[src/rtl/mips_pkg.sv]
// mips_pkg: shared constants and state/control types for the fetch stage
package mips_pkg;
  localparam logic [31:0] NOP_INSTR = 32'h0;
  localparam logic [31:0] PC_INC = 32'd4;
  typedef enum logic [1:0] {FS_RUN = 2'd0, FS_HALT = 2'd1, FS_FAULT = 2'd2} fs_state_e;
  typedef enum logic [1:0] {IFID_HOLD = 2'd0, IFID_BUBBLE = 2'd1, IFID_CAPTURE = 2'd2} ifid_op_e;
endpackage

[src/rtl/fetch_stage_if.sv]
// fetch_stage_if: fetch-stage bus (imem address/data, redirect/stall/halt control, IF/ID and status outputs)
interface fetch_stage_if #(parameter int CNT_W = 16);
  logic [31:0] instr, redirect_pc, pc, if_id_instr, if_id_pc4;
  logic redirect, stall, halt_req, resume, if_id_valid, halted, fault;
  logic [CNT_W-1:0] fetch_count;
  modport master(output instr, redirect, redirect_pc, stall, halt_req, resume,
                 input pc, if_id_instr, if_id_pc4, if_id_valid, halted, fault, fetch_count);
  modport slave(input instr, redirect, redirect_pc, stall, halt_req, resume,
                output pc, if_id_instr, if_id_pc4, if_id_valid, halted, fault, fetch_count);
endinterface

[src/rtl/next_pc_sel.sv]
// next_pc_sel: next pc, next fetch state and IF/ID action from state, control inputs and range check
module next_pc_sel import mips_pkg::*; #(
  parameter int unsigned IMEM_DEPTH = 32
) (
  input  fs_state_e   state,
  input  logic [31:0] pc,
  input  logic [31:0] redirect_pc,
  input  logic        redirect,
  input  logic        stall,
  input  logic        halt_req,
  input  logic        resume,
  output logic [31:0] pc_d,
  output fs_state_e   state_d,
  output ifid_op_e    ifid_op
);
  logic misaligned, oor;
  assign misaligned = redirect_pc[1:0] != 2'b00;
  assign oor = {2'b00, pc[31:2]} >= IMEM_DEPTH;
  always_comb begin
    pc_d = pc;
    state_d = state;
    ifid_op = IFID_BUBBLE;
    case (state)
      FS_RUN:
        if (redirect) begin
          state_d = misaligned ? FS_FAULT : (halt_req ? FS_HALT : FS_RUN);
          pc_d = misaligned ? pc : redirect_pc;
        end else if (halt_req) state_d = FS_HALT;
        else if (stall) ifid_op = IFID_HOLD;
        else if (oor) state_d = FS_FAULT;
        else begin
          pc_d = pc + PC_INC;
          ifid_op = IFID_CAPTURE;
        end
      FS_HALT:
        if (redirect && misaligned) state_d = FS_FAULT;
        else begin
          pc_d = redirect ? redirect_pc : pc;
          state_d = (resume && !halt_req) ? FS_RUN : FS_HALT;
        end
      default: ;
    endcase
  end
endmodule

[src/rtl/fetch_stage.sv]
// fetch_stage: MIPS instruction fetch - owns pc, fills IF/ID, handles redirect/stall/halt/fault, counts fetches
//   clk, rst (async active-low); bus: instr/redirect/redirect_pc/stall/halt_req/resume in,
//   pc/if_id_instr/if_id_pc4/if_id_valid/halted/fault/fetch_count out (all registered)
module fetch_stage import mips_pkg::*; #(
  parameter logic [31:0] RESET_PC = 32'h0000_0000,
  parameter int unsigned IMEM_DEPTH = 32,
  parameter int CNT_W = 16
) (
  input logic clk,
  input logic rst,
  fetch_stage_if.slave bus
);
  logic [31:0] pc_q, pc_d, instr_q, instr_d, pc4_q, pc4_d;
  logic valid_q, valid_d;
  logic [CNT_W-1:0] cnt_q, cnt_d;
  fs_state_e state_q, state_d;
  ifid_op_e ifid_op;
  next_pc_sel #(.IMEM_DEPTH(IMEM_DEPTH)) u_sel (
    .state(state_q), .pc(pc_q), .redirect_pc(bus.redirect_pc), .redirect(bus.redirect),
    .stall(bus.stall), .halt_req(bus.halt_req), .resume(bus.resume),
    .pc_d(pc_d), .state_d(state_d), .ifid_op(ifid_op)
  );
  always_comb begin
    instr_d = ifid_op == IFID_CAPTURE ? bus.instr : ifid_op == IFID_BUBBLE ? NOP_INSTR : instr_q;
    valid_d = ifid_op == IFID_CAPTURE ? 1'b1 : ifid_op == IFID_BUBBLE ? 1'b0 : valid_q;
    pc4_d = ifid_op == IFID_CAPTURE ? pc_q + PC_INC : pc4_q;
    cnt_d = (ifid_op == IFID_CAPTURE && !(&cnt_q)) ? cnt_q + {{(CNT_W-1){1'b0}}, 1'b1} : cnt_q;
  end
  always_ff @(posedge clk or negedge rst) begin
    if (!rst) begin
      pc_q <= RESET_PC;
      instr_q <= NOP_INSTR;
      pc4_q <= '0;
      valid_q <= 1'b0;
      cnt_q <= '0;
      state_q <= FS_RUN;
    end else begin
      pc_q <= pc_d;
      instr_q <= instr_d;
      pc4_q <= pc4_d;
      valid_q <= valid_d;
      cnt_q <= cnt_d;
      state_q <= state_d;
    end
  end
  assign bus.pc = pc_q;
  assign bus.if_id_instr = instr_q;
  assign bus.if_id_pc4 = pc4_q;
  assign bus.if_id_valid = valid_q;
  assign bus.fetch_count = cnt_q;
  assign bus.halted = state_q == FS_HALT;
  assign bus.fault = state_q == FS_FAULT;
endmodule

[src/flat_wrapper.sv]
// flat-port wrapper written by rule: the top's interface ports become plain ports
module fetch_stage_flat import mips_pkg::*;
#(
  parameter logic [31:0] RESET_PC = 32'h0000_0000,
  parameter int unsigned IMEM_DEPTH = 32,
  parameter int CNT_W = 16
)
  (clk, rst, bus_instr, bus_redirect, bus_redirect_pc, bus_stall, bus_halt_req, bus_resume, bus_pc, bus_if_id_instr, bus_if_id_pc4, bus_if_id_valid, bus_halted, bus_fault, bus_fetch_count);
  fetch_stage_if #(.CNT_W(CNT_W)) bus_i ();
  input logic clk;
  input logic rst;
  input wire logic [$bits(bus_i.instr)-1:0] bus_instr;
  input wire logic [$bits(bus_i.redirect)-1:0] bus_redirect;
  input wire logic [$bits(bus_i.redirect_pc)-1:0] bus_redirect_pc;
  input wire logic [$bits(bus_i.stall)-1:0] bus_stall;
  input wire logic [$bits(bus_i.halt_req)-1:0] bus_halt_req;
  input wire logic [$bits(bus_i.resume)-1:0] bus_resume;
  output wire logic [$bits(bus_i.pc)-1:0] bus_pc;
  output wire logic [$bits(bus_i.if_id_instr)-1:0] bus_if_id_instr;
  output wire logic [$bits(bus_i.if_id_pc4)-1:0] bus_if_id_pc4;
  output wire logic [$bits(bus_i.if_id_valid)-1:0] bus_if_id_valid;
  output wire logic [$bits(bus_i.halted)-1:0] bus_halted;
  output wire logic [$bits(bus_i.fault)-1:0] bus_fault;
  output wire logic [$bits(bus_i.fetch_count)-1:0] bus_fetch_count;
  assign bus_i.instr = bus_instr;
  assign bus_i.redirect = bus_redirect;
  assign bus_i.redirect_pc = bus_redirect_pc;
  assign bus_i.stall = bus_stall;
  assign bus_i.halt_req = bus_halt_req;
  assign bus_i.resume = bus_resume;
  assign bus_pc = bus_i.pc;
  assign bus_if_id_instr = bus_i.if_id_instr;
  assign bus_if_id_pc4 = bus_i.if_id_pc4;
  assign bus_if_id_valid = bus_i.if_id_valid;
  assign bus_halted = bus_i.halted;
  assign bus_fault = bus_i.fault;
  assign bus_fetch_count = bus_i.fetch_count;
  fetch_stage #(.RESET_PC(RESET_PC), .IMEM_DEPTH(IMEM_DEPTH), .CNT_W(CNT_W)) u_core (.clk(clk), .rst(rst), .bus(bus_i));
endmodule
[config.mk]
export PLATFORM = asap7
export DESIGN_NAME = fetch_stage_flat
export DESIGN_NICKNAME = d
export VERILOG_FILES = /design/src/rtl/mips_pkg.sv /design/src/rtl/fetch_stage_if.sv /design/src/rtl/next_pc_sel.sv /design/src/rtl/fetch_stage.sv /design/src/flat_wrapper.sv
export SDC_FILE = /design/constraint.sdc
export NUM_CORES = 1
export LEC_CHECK = 0
export ABC_AREA = 1
export BUFFER_PORTS_ARGS = -buffer_cell BUFx2_ASAP7_75t_R
export CAP_MARGIN = 20
export CORE_ASPECT_RATIO = 0.8
export CORE_MARGIN = 2
export CORE_UTILIZATION = 35
export CORNER = TC
export DETAILED_ROUTE_END_ITERATION = 16
export PLACE_DENSITY = 0.65
export SYNTH_ARGS = -nofsm -noshare
export SYNTH_HDL_FRONTEND = slang
export SYNTH_SLANG_ARGS = --single-unit
[constraint.sdc]
# times in ps, capacitances in fF
create_clock -name clk -period 340 [get_ports clk]
set_input_delay 85 -clock clk [delete_from_list [all_inputs] [get_ports clk]]
set_output_delay 85 -clock clk [all_outputs]
set_load 10 [all_outputs]
* After elaboration in Yosys (flattened, before gate mapping)
Cells that the tools add are included.
Cells by class: add/subtract/negate cells 2, $lt $le $gt $ge 1, equality and inequality tests 12, muxes and demuxes 26, reduce and logical (&&, ||, !) cells 12
Operators by type and width (count):
- $mux 32 | 9
- $pmux 32 s2 | 1
- $add 32x3->32 const B | 1
- $ge 30x6->1 const B | 1
- $mux 2 | 11
- $add 16x1->16 const B | 1
- $reduce_and 16->1 | 1
- $ne 3x3->1 const B | 4
- $ne 4x4->1 const B | 2
- $reduce_and 7->1 | 1
- $reduce_bool 2->1 | 3
- $eq 2x1->1 const B | 2
- $eq 2x2->1 const B | 2
- $mux 1 | 4
- $ne 2x2->1 const B | 2
- $pmux 2 s2 | 1
- $logic_and 1x1->1 | 3
- $reduce_and 3->1 | 1
- $logic_not 1->1 | 2
- $logic_not 2->1 | 1
Word-level totals: register bits after elaboration 115, bits of input ports 70, logic and storage cells 59

* Longest topological paths before layout
Gate-level depths: netlist of the first run.
word-level depth 9, gate-level depth with buffers 10, mapped depth without buffers 9

* Modules after synthesis
A second synthesis of the first run with hierarchy kept.
Second synthesis, totals: cells, all modules 730, area total of the unflattened synthesis 100.150 µm²
By module, submodules not included:
- fetch_stage | instances 1, cells an instance 562, area an instance 83.266 µm², sequential area each 43.594 µm²
- next_pc_sel | instances 1, cells an instance 168, area an instance 16.884 µm², sequential area each 0.000 µm²

* Worst setup path before layout of the first run
OpenSTA, ideal clock, no wires.
path kind reg2reg, start register u_core.pc_q[12], in the netlist u_core.bus.pc[12], end register u_core.cnt_q[12], in the netlist u_core.bus.fetch_count[12], setup time 20.5 ps, data arrival time 279.8 ps, required time 319.5 ps, path slack 39.8 ps, cell stages (with the launch flop) 11, path buffers 1, period minus slack after synthesis 300.2 ps, path through DFFASRHQNx1 > NAND2x2 > NOR2x2 > NAND2x2 > NOR2x2 > NAND3x2 > NOR2x2 > NAND2x2 > BUFx12f > NAND2x2 > NAND2x2
Between the ends: longest elaborated chain between the ends 8
Ends and longest elaborated chain:
- start: declaration | line fetch_stage.sv:13 | logic [31:0] pc_q, pc_d, instr_q, instr_d, pc4_q, pc4_d;
- start signal: assignment | line fetch_stage.sv:38 | pc_q <= pc_d;
- $ge 30x6->1 | line next_pc_sel.sv:18 | assign oor = {2'b00, pc[31:2]} >= IMEM_DEPTH;
- $mux 2 | line next_pc_sel.sv:30 | else if (oor) state_d = FS_FAULT;
- $mux 2 | line next_pc_sel.sv:29 | else if (stall) ifid_op = IFID_HOLD;
- $mux 2 | line next_pc_sel.sv:28 | end else if (halt_req) state_d = FS_HALT;
- $mux 2 | line next_pc_sel.sv:25 | if (redirect) begin
- $mux 2 | line next_pc_sel.sv:23 | case (state)
- $eq 2x2->1 | line fetch_stage.sv:27 | cnt_d = (ifid_op == IFID_CAPTURE && !(&cnt_q)) ? cnt_q + {{(CNT_W-1){1'b0}}, 1'b1} : cnt_q;
- $logic_and 1x1->1 | line fetch_stage.sv:27
- end signal: assignment | line fetch_stage.sv:42 | cnt_q <= cnt_d;
- end: declaration | line fetch_stage.sv:15 | logic [CNT_W-1:0] cnt_q, cnt_d;
Every way passes these cells. A chain may end at the register's enable or synchronous reset.

* Worst setup path after layout of the first run
start register u_core.pc_q[29], in the netlist u_core.bus.pc[29], end output port bus_pc[29]
RTL lines:
- end: declaration | line flat_wrapper.sv:18 | output wire logic [$bits(bus_i.pc)-1:0] bus_pc;
No word-level cell between the ends.

==> impl_metrics.toml, run 1 <==
[outcome]
outcome = "completed"

[clock_tree]
clk_root_buffer_cell = "BUFx4"
clkTransAtPathRegs_ps = 15
clkSinkCount = 115
clkLatencyLatePin_ps = 85
tritoncts = "built"
htreeDepth = 4
numCtsBuffers = 17
cts_hold_buf = 0
ctsLongestPathBuffers = 2

[setup_path]
cp_slowest_stage_delay_ps = 78
worstSetupPathType = "register to output port"
worst_setup_path_end_kind = "output port"
rr_startpoint = "u_core.bus.pc[11]"
cp-start-kind = "register"
critical_path_required_ps = 255
cp_max_fo = 3
r2r_end = "u_core.bus.if_id_pc4[2]"
ff2ff_path_depth = 9
r2r_slack_ps = 22
worst_path_max_delay_cell = "DFFASRHQNx1"
crit_chain = "INVx1 > BUFx2"
worstPathArrival_ps = 243

[synth]
synthTopCellsByCount = "127 x INVx1, 119 x NAND2x1, 115 x DFFASRHQNx1"
synth.most_common_cell = "INVx1"
synth_cell_types = 32
ys.flop_type = "DFFASRHQNx1"
ys_seq_area_share_pct = 44.5
postSynthCellCount = 699
ys_warn_count = 1
synth_top_area_cell = "DFFASRHQNx1"
synth.top_cell.area_share_pct = 44.5
yosys-top-cells-area = "DFFASRHQNx1 44%, NAND2x1 11%, NOR2x1 7.4%, INVx1 5.7%, OAI21x1 5.4%"
synth-seq-cells = 115
netlist_area_um2 = 98.0
async_reset_ff_share_pct = 100
syn_area_per_cell_um2 = 0.140

[global_route]
grt_pass1_wl_mm = 3.55
grt_pass1_vias = 6465
grt_max_degree = 66
groute.usage.overall_pct = 6.56
overflow = 0

[timing]
skew_ps = 6.60
fin_crit_ps = 328
slew_headroom_pct = 58.0
period_share_pct = 96.4
rsz0062_at_grt = "false"
hold_violations = 0
maxSlewViolCount = 0
finalSetupTns_ps = 0
worst_pin_slew_ps = 134
fmax_mhz = 3050
setup_slack_ps = 12.2
report.final.setup_viol = 0
timing.hold.ws_ps = 7.43

[placed_design]
dp_hpwl_mm = 1.85
gp_congestion = 0.570
io_buffer_count = 184
pre_cts_slack_ps = 27.0

[drt]
vias = 6907
finalWirelength_mm = 2.31
ant_nets = 0
drtPass1Iterations = 4
via_per_inst = 6.02
drc = 0
first_iter_violations = 123
wl_per_cell_um = 2.01

[final_layout]
syn2layout_area_growth_pct = 28.5
diodes = 0
drive_gt1_share_pct = 36.0
n_fill_cell = 1458
final_nets = 1096
utilization_pct = 46.3

[pwr]
power.density_nw_per_um2 = 5900
leakage_nw = 107
total_power_w = 0.000742
ir_drop_uv = 2760

[floorplanning]
core_area_um2 = 272
io_pins = 185
rows = 54
dieHeight_um = 19.0
initial_utilization_pct = 36.1
die_w_um = 22.7
die_area_um2 = 431

[run]
maxCapViolations = 0

[hold_path]
hold_path_class = "primary input to async pin"
## final cells by class
cell class              count  area, um2  area share (%)
inverters                 136       6.09            4.84
multi-input cells         424       45.9            36.4
flip-flops and latches    115       43.6            34.6
clock inverters            13       1.41            1.12
clock buffers              19       3.78            3.00
repair buffers            217       17.0            13.5
well taps                 108       3.15            2.50
tie cells                 115       5.03            4.00
## repair_timing
action,4_1_cts,5_1_grt
resized for setup,0,5
endpoints found under the setup margin,0,5
setup buffers,0,0
## report_power, final
group	total [W]	internal (W)	leakage, nW	switching (W)
Combinational	0.0000488	0.0000175	81.9	0.0000312
Clock	0.000442	0.000249	7.09	0.000193
Sequential	0.000252	0.000252	18.3	0
Total	0.000742	0.000518	107	0.000224
## layer usage
metal  share of wire [%]  up-vias  track usage, %  wire length (um)
M5                   8.4        0            3.55               193
M1                     -     2674               -                 -
M2                    39     3705            14.4               902
M4                   9.3      167            3.04               214
M6                     0        0               0                 0
M3                    43      361            11.6               996
M7                     0        -               0                 0
## cell families after synthesis
group / Yosys count / share of synthesized area (%)
other cells: 1 / 0.0446
buf+inv: 159 / 8.65
flops: 115 / 44.5
simple gates: 279 / 28.4
xor+xnor: 22 / 3.60
compound gates: 123 / 14.9
## through the flow
step                area [um2]  std cells
finish                     126       1147
global route               126       1147
CTS                        126       1147
detailed placement         121       1115
global placement           121       1115
floorplan                  103        813
## cells in the final DEF (no fill, tap or decap), types with 2 or more instances in the layout
cell type / count
BUFx2: 179
INVx1: 126
NAND2x1: 119
DFFASRHQNx1: 115
TIEHIx1: 115
NOR2x1: 83
OAI21x1: 45
BUFx3: 29
AO22x2: 26
NAND2x2: 23
XOR2x2: 22
BUFx10: 19
OA21x2: 18
AO21x1: 16
AND2x2: 12
AND3x1: 11
INVx2: 10
AOI21x1: 10
NOR2x2: 8
BUFx6f: 8
NAND3x1: 7
AO22x1: 6
NOR3x1: 5
INVx4: 5
INVx5: 5
OR3x1: 3
OR2x2: 2
AND4x1: 2
NOR3x2: 2
INVx3: 2
## state kept, by name, summed over array words and instances, names as in the netlist
register / flops
u_core.state_q: 2
u_core.bus.if_id_instr: 32
u_core.bus.pc: 32
u_core.bus.if_id_pc4: 32
u_core.bus.fetch_count: 16
u_core.bus.if_id_valid: 1
## worst max-delay path: cells and delay by family (launching register included)
family                 cells  cell delay [ps]
DFF                        1               78
buffers and inverters      2               79
## worst max path at each step
stage | startpoint | endpoint | slack, ps | cells past startpoint
after floorplan | u_core.bus.pc[12] | u_core.bus.fetch_count[12] | 40 | 10
after global placement | bus_redirect | u_core.bus.if_id_pc4[2] | 29 | 8
after detailed placement | bus_redirect | u_core.bus.if_id_instr[25] | 27 | 7
after CTS | u_core.bus.pc[25] | bus_pc[25] | 3 | 3
after global routing | u_core.bus.pc[12] | bus_pc[12] | 2 | 3
final | u_core.bus.pc[29] | bus_pc[29] | 12 | 2
(Power assumes the default switching activity.)
==> inputs of run 2 (changes only) <==
--- a/config.mk
+++ b/config.mk
@@ -13,7 +13,7 @@
 export CORE_UTILIZATION = 35
 export CORNER = TC
 export DETAILED_ROUTE_END_ITERATION = 16
-export PLACE_DENSITY = 0.65
+export PLACE_DENSITY_LB_ADDON = 0.12
 export SYNTH_ARGS = -nofsm -noshare
 export SYNTH_HDL_FRONTEND = slang
 export SYNTH_SLANG_ARGS = --single-unit
==> impl_metrics.toml, run 2 (synthesis gave the netlist of run 1 again) <==
[final_layout]
layout.cells.most_common = "BUFx2"
stdcell_count = 1144
syn2layout_area_growth_pct = 28.2
design_area_um2 = 126
final_cell_mix = "180 x BUFx2, 125 x INVx1, 119 x NAND2x1, 115 x DFFASRHQNx1, 115 x TIEHIx1"
diodes = 0
drive_gt1_share_pct = 35.9
n_fill_cell = 1525
final_nets = 1094
utilization_pct = 46.3

[placed_design]
pre_cts_slack_ps = 16.1
io_buffer_count = 184
dp_hpwl_mm = 1.87
placed_cells = 1113
gp_congestion = 0.552
post_dp_cell_area_um2 = 120

[clock_tree]
tritoncts = "built"
clkLatencyLatePin_ps = 84
clk_root_buffer_cell = "BUFx4"
htreeDepth = 4
numCtsBuffers = 17
ctsLongestPathBuffers = 2
clkTransAtPathRegs_ps = 15
cts_hold_buf = 0
clkSinkCount = 115

[pwr]
leakage_nw = 107
power.density_nw_per_um2 = 6060
ir_drop_uv = 2910

[setup_path]
worst_path_max_delay_cell = "DFFASRHQNx1"
critPathLaunch = "u_core.state_q[1]"
ff2ff_path_depth = 9
cp-start-kind = "register"
crit_chain = "AND2x4 > BUFx2"
r2r_slack_ps = 16
rr_startpoint = "u_core.bus.pc[8]"
worst_setup_path_end_kind = "output port"
critical_path_required_ps = 255
worstPathArrival_ps = 242
cp_max_fo = 6
r2r_end = "u_core.bus.pc[26]"
worstSetupPathType = "register to output port"
cp_slowest_stage_delay_ps = 84

[timing]
maxSlewViolCount = 0
period_share_pct = 96.2
setup_slack_ps = 12.8
fin_crit_ps = 327
hold_violations = 0
finalSetupTns_ps = 0
slew_headroom_pct = 68.1
worst_pin_slew_ps = 102
report.final.setup_viol = 0
fmax_mhz = 3060
rsz0062_at_grt = "false"
skew_ps = 5.67

[drt]
dr_wl_m4_um = 242
drtPass1Iterations = 4
via_per_inst = 6.02
wl_per_cell_um = 2.05
drc = 0
vias = 6886
m3_length_mm = 1.00
ant_nets = 0
finalWirelength_mm = 2.35
first_iter_violations = 87
wl_m2_um = 948

[global_route]
groute.usage.overall_pct = 6.70
grt_max_degree = 42
overflow = 0
grt_pass1_wl_mm = 3.60
grt_pass1_vias = 6344

[run]
maxCapViolations = 0

[floorplanning]
rows = 54
die_area_um2 = 431
io_pins = 185
dieHeight_um = 19.0
die_w_um = 22.7
initial_utilization_pct = 36.1
core_area_um2 = 272

[hold_path]
hold_path_class = "primary input to async pin"

[outcome]
outcome = "completed"
==> run 2: layout make-up <==
class	instances	area, um2	share of cell area (%)
multi-input cells	424	45.9	36.5
flip-flops and latches	115	43.6	34.7
repair buffers	215	16.7	13.3
inverters	136	6.11	4.86
tie cells	115	5.03	4.00
clock buffers	22	4.36	3.47
well taps	108	3.15	2.51
clock inverters	9	0.816	0.650
==> run 2: per-layer routing <==
metal / part of all wire, % / up-vias / global-route usage, %
M6: 0 / 0 / 0
M2: 40 / 3702 / 15.2
M1: - / 2669 / -
M5: 6.6 / 2 / 2.96
M7: 0 / - / 0
M3: 43 / 359 / 11.5
M4: 10 / 154 / 3.62
==> run 2: worst max-delay path by stage <==
| stage | endpoint | slack [ps] |
|---|---|---|
| CTS | bus_pc[13] | 0.7 |
| detailed placement | u_core.bus.pc[7] | 16 |
| finish | bus_halted | 13 |
| global route | bus_pc[13] | 0.4 |
| global placement | u_core.bus.pc[20] | 16 |
| floorplan | u_core.bus.fetch_count[12] | 40 |
==> run 2: repair_timing <==
action | CTS | global route
gates resized for setup | 0 | 5
setup buffers | 0 | 0
endpoints found under the setup margin | 0 | 5
==> run 2: critical path: cells and delay by family, from the launching register on <==
kind | cells | cell delay [ps]
buffers and inverters | 1 | 36
DFF | 1 | 84
and+or+nand+nor | 1 | 37
==> run 2: metrics by stage <==
stage                     hold WS [ps]  total power, W
after floorplan                   57.1        0.000279
after global placement            59.4        0.000307
after detailed placement          59.1        0.000307
after CTS                         3.87        0.000769
after global routing              1.32        0.000786
final                             4.30        0.000761
==> run 2: power breakdown <==
part           leakage [nW]  internal, W  switching, W   total, W
logic                  81.4    0.0000173     0.0000315  0.0000489
registers              18.3     0.000252             0   0.000252
clock network          7.47     0.000277      0.000183   0.000460
==> inputs of run 3 (changes only) <==
--- a/config.mk
+++ b/config.mk
@@ -10,7 +10,7 @@
 export CAP_MARGIN = 20
 export CORE_ASPECT_RATIO = 0.8
 export CORE_MARGIN = 2
-export CORE_UTILIZATION = 35
+export CORE_UTILIZATION = 55
 export CORNER = TC
 export DETAILED_ROUTE_END_ITERATION = 16
 export PLACE_DENSITY_LB_ADDON = 0.12
==> impl_metrics.toml, run 3 (synthesis gave the netlist of run 1 again) <==
[drt]
wl_per_cell_um = 1.88
via_per_inst = 6.14
drtPass1Iterations = 2
drc = 0
finalWirelength_mm = 2.12
ant_nets = 0
first_iter_violations = 171
vias = 6934

[hold_path]
hold_path_class = "primary input to register"

[final_layout]
final_nets = 1101
drive_gt1_share_pct = 36.6
multi_input_area_um2 = 46.0
diodes = 0
final_cell_mix = "183 x BUFx2, 126 x INVx1, 119 x NAND2x1, 115 x DFFASRHQNx1, 115 x TIEHIx1"
layout.cells.most_common = "BUFx2"
syn2layout_area_growth_pct = 29.2
n_fill_cell = 953
design_area_um2 = 127
regArea_um2 = 43.6

[timing]
timing.hold.ws_ps = 17.4
period_share_pct = 100
maxSlewViolCount = 0
worst_pin_slew_ps = 144
rsz0062_at_grt = "false"
setup_slack_ps = -0.809
finalSetupTns_ps = -1.40
report.final.setup_viol = 3
hold_violations = 0
skew_ps = 9.14
fmax_mhz = 2930
fin_crit_ps = 341
slew_headroom_pct = 55.0

[pwr]
total_power_w = 0.000743
internal_power_w = 0.000512
power_frac_seq_pct = 33.9
power.density_nw_per_um2 = 5870
p_comb_share_pct = 6.5
leakage_nw = 109
p_clk_share_pct = 59.7
p_sw_w = 0.000231
switching_share_pct = 31.1
ir_drop_uv = 4520

[clock_tree]
htreeDepth = 4
tritoncts = "built"
clkSinkCount = 115
numCtsBuffers = 17
clkLatencyLatePin_ps = 87
clk_root_buffer_cell = "BUFx4"
clkTransAtPathRegs_ps = 15
ctsLongestPathBuffers = 2

[floorplanning]
initial_utilization_pct = 56.8
die_w_um = 18.9
io_pins = 185
dieHeight_um = 15.9
core_area_um2 = 172
die_area_um2 = 302
rows = 43

[setup_path]
critical_path_required_ps = 417
worstPathArrival_ps = 418
cp_max_fo = 65
crit_chain = "NAND2x1 > NOR2x2 > NAND2x2 > NOR2x2 > NAND3x2 > NOR2x2 > BUFx12f > AO22x2"
cp_common_cell = "NOR2x2"
cp_slowest_stage_delay_ps = 74
cp-start-kind = "register"
worst_setup_path_end_kind = "register"
worst_path_max_delay_cell = "DFFASRHQNx1"
worstSetupPathType = "register to register"
cp.buffers_inverters = 1
crit_family = "simple AND/OR/NAND/NOR gates"

[placed_design]
pre_cts_slack_ps = 25.0
post_dp_cell_area_um2 = 119
gp_congestion = 0.566
dp_hpwl_mm = 1.67
io_buffer_count = 184

[global_route]
busiest_layer = "M2"
grt_max_degree = 66
overflow = 0
grt_pass1_wl_mm = 3.28
m2_usage_pct = 19.8
grt_pass1_vias = 6233
use_m4_pct = 3.89
groute.usage.overall_pct = 8.47
use_m3_pct = 15.3

[outcome]
outcome = "finished, violations left"
violations = "negative setup slack"

[run]
maxCapViolations = 0
-- run 3: cell types whose count changed in the layout (fill, tap and decap cells not counted), moves of 2 or more --
cell / previous run / this run
CKINVDCx6p67: 0 / 3
INVx3: 1 / 3
BUFx6f: 9 / 4
INVx6: 0 / 2
BUFx3: 26 / 32
NOR2x1: 83 / 80
INVx4: 5 / 1
NOR2x2: 8 / 11
BUFx2: 180 / 183
-- run 3: final cells by class --
cell class / count / area share, %
Multi-Input combinational cell: 424 / 36.4
Sequential cell: 115 / 34.4
Timing Repair Buffer: 222 / 13.7
Inverter: 136 / 4.82
Tie cell: 115 / 3.97
Clock buffer: 18 / 2.82
Tap cell: 86 / 1.98
Clock inverter: 14 / 1.83
-- run 3: path summary, 6_finish.rpt --
kind	slack [ps]	to	cells past startpoint	start
hold reg to reg	59	u_core.bus.if_id_pc4[14]	1	u_core.bus.if_id_pc4[14]
min in group asynchronous	19	u_core.bus.if_id_instr[21]	2	rst
hold / removal	17	u_core.bus.if_id_instr[5]	2	bus_instr[5]
setup / recovery	-0.8	u_core.bus.if_id_instr[3]	8	u_core.bus.pc[10]
setup reg to reg	-0.8	u_core.bus.if_id_instr[3]	8	u_core.bus.pc[10]
max in group asynchronous	220	u_core.bus.pc[29]	3	rst
-- run 3: power by group through the flow --
| stage | logic (W) | clock network (W) | registers [W] |
|---|---|---|---|
| after detailed placement | 0.0000474 | 0 | 0.000258 |
| final | 0.0000480 | 0.000443 | 0.000251 |
| after CTS | 0.0000475 | 0.000448 | 0.000251 |
| after floorplan | 0.0000213 | 0 | 0.000258 |
| after global placement | 0.0000473 | 0 | 0.000258 |
| after global routing | 0.0000512 | 0.000460 | 0.000251 |
-- run 3: stage by stage --
step / util (%) / cells
floorplan: - / 813
global placement: 69.1 / 1083
detailed placement: 69.1 / 1083
CTS: 72.5 / 1115
global route: 73.4 / 1130
finish: 73.4 / 1130
-- run 3: routing by layer --
layer	vias to the layer above	share of wire, %	wire, um
M4	120	12	245
M2	3678	38	811
M7	-	0	0
M3	448	44	931
M5	4	6.2	131
M1	2684	-	-
M6	0	0	0
-- run 3: worst register-to-register path: stages (launching register included) --
cell and delay [ps]:
DFFASRHQNx1 74, NAND2x1 31, NOR2x2 19, NAND2x2 18
NOR2x2 16, NAND3x2 24, NOR2x2 23, BUFx12f 28
AO22x2 98
-- run 3: what timing repair did --
item,CTS,global route
endpoints found under the hold margin,0,7
setup buffers,0,14
hold buffers,0,1
setup endpoints to repair,0,35
resized for setup,0,6
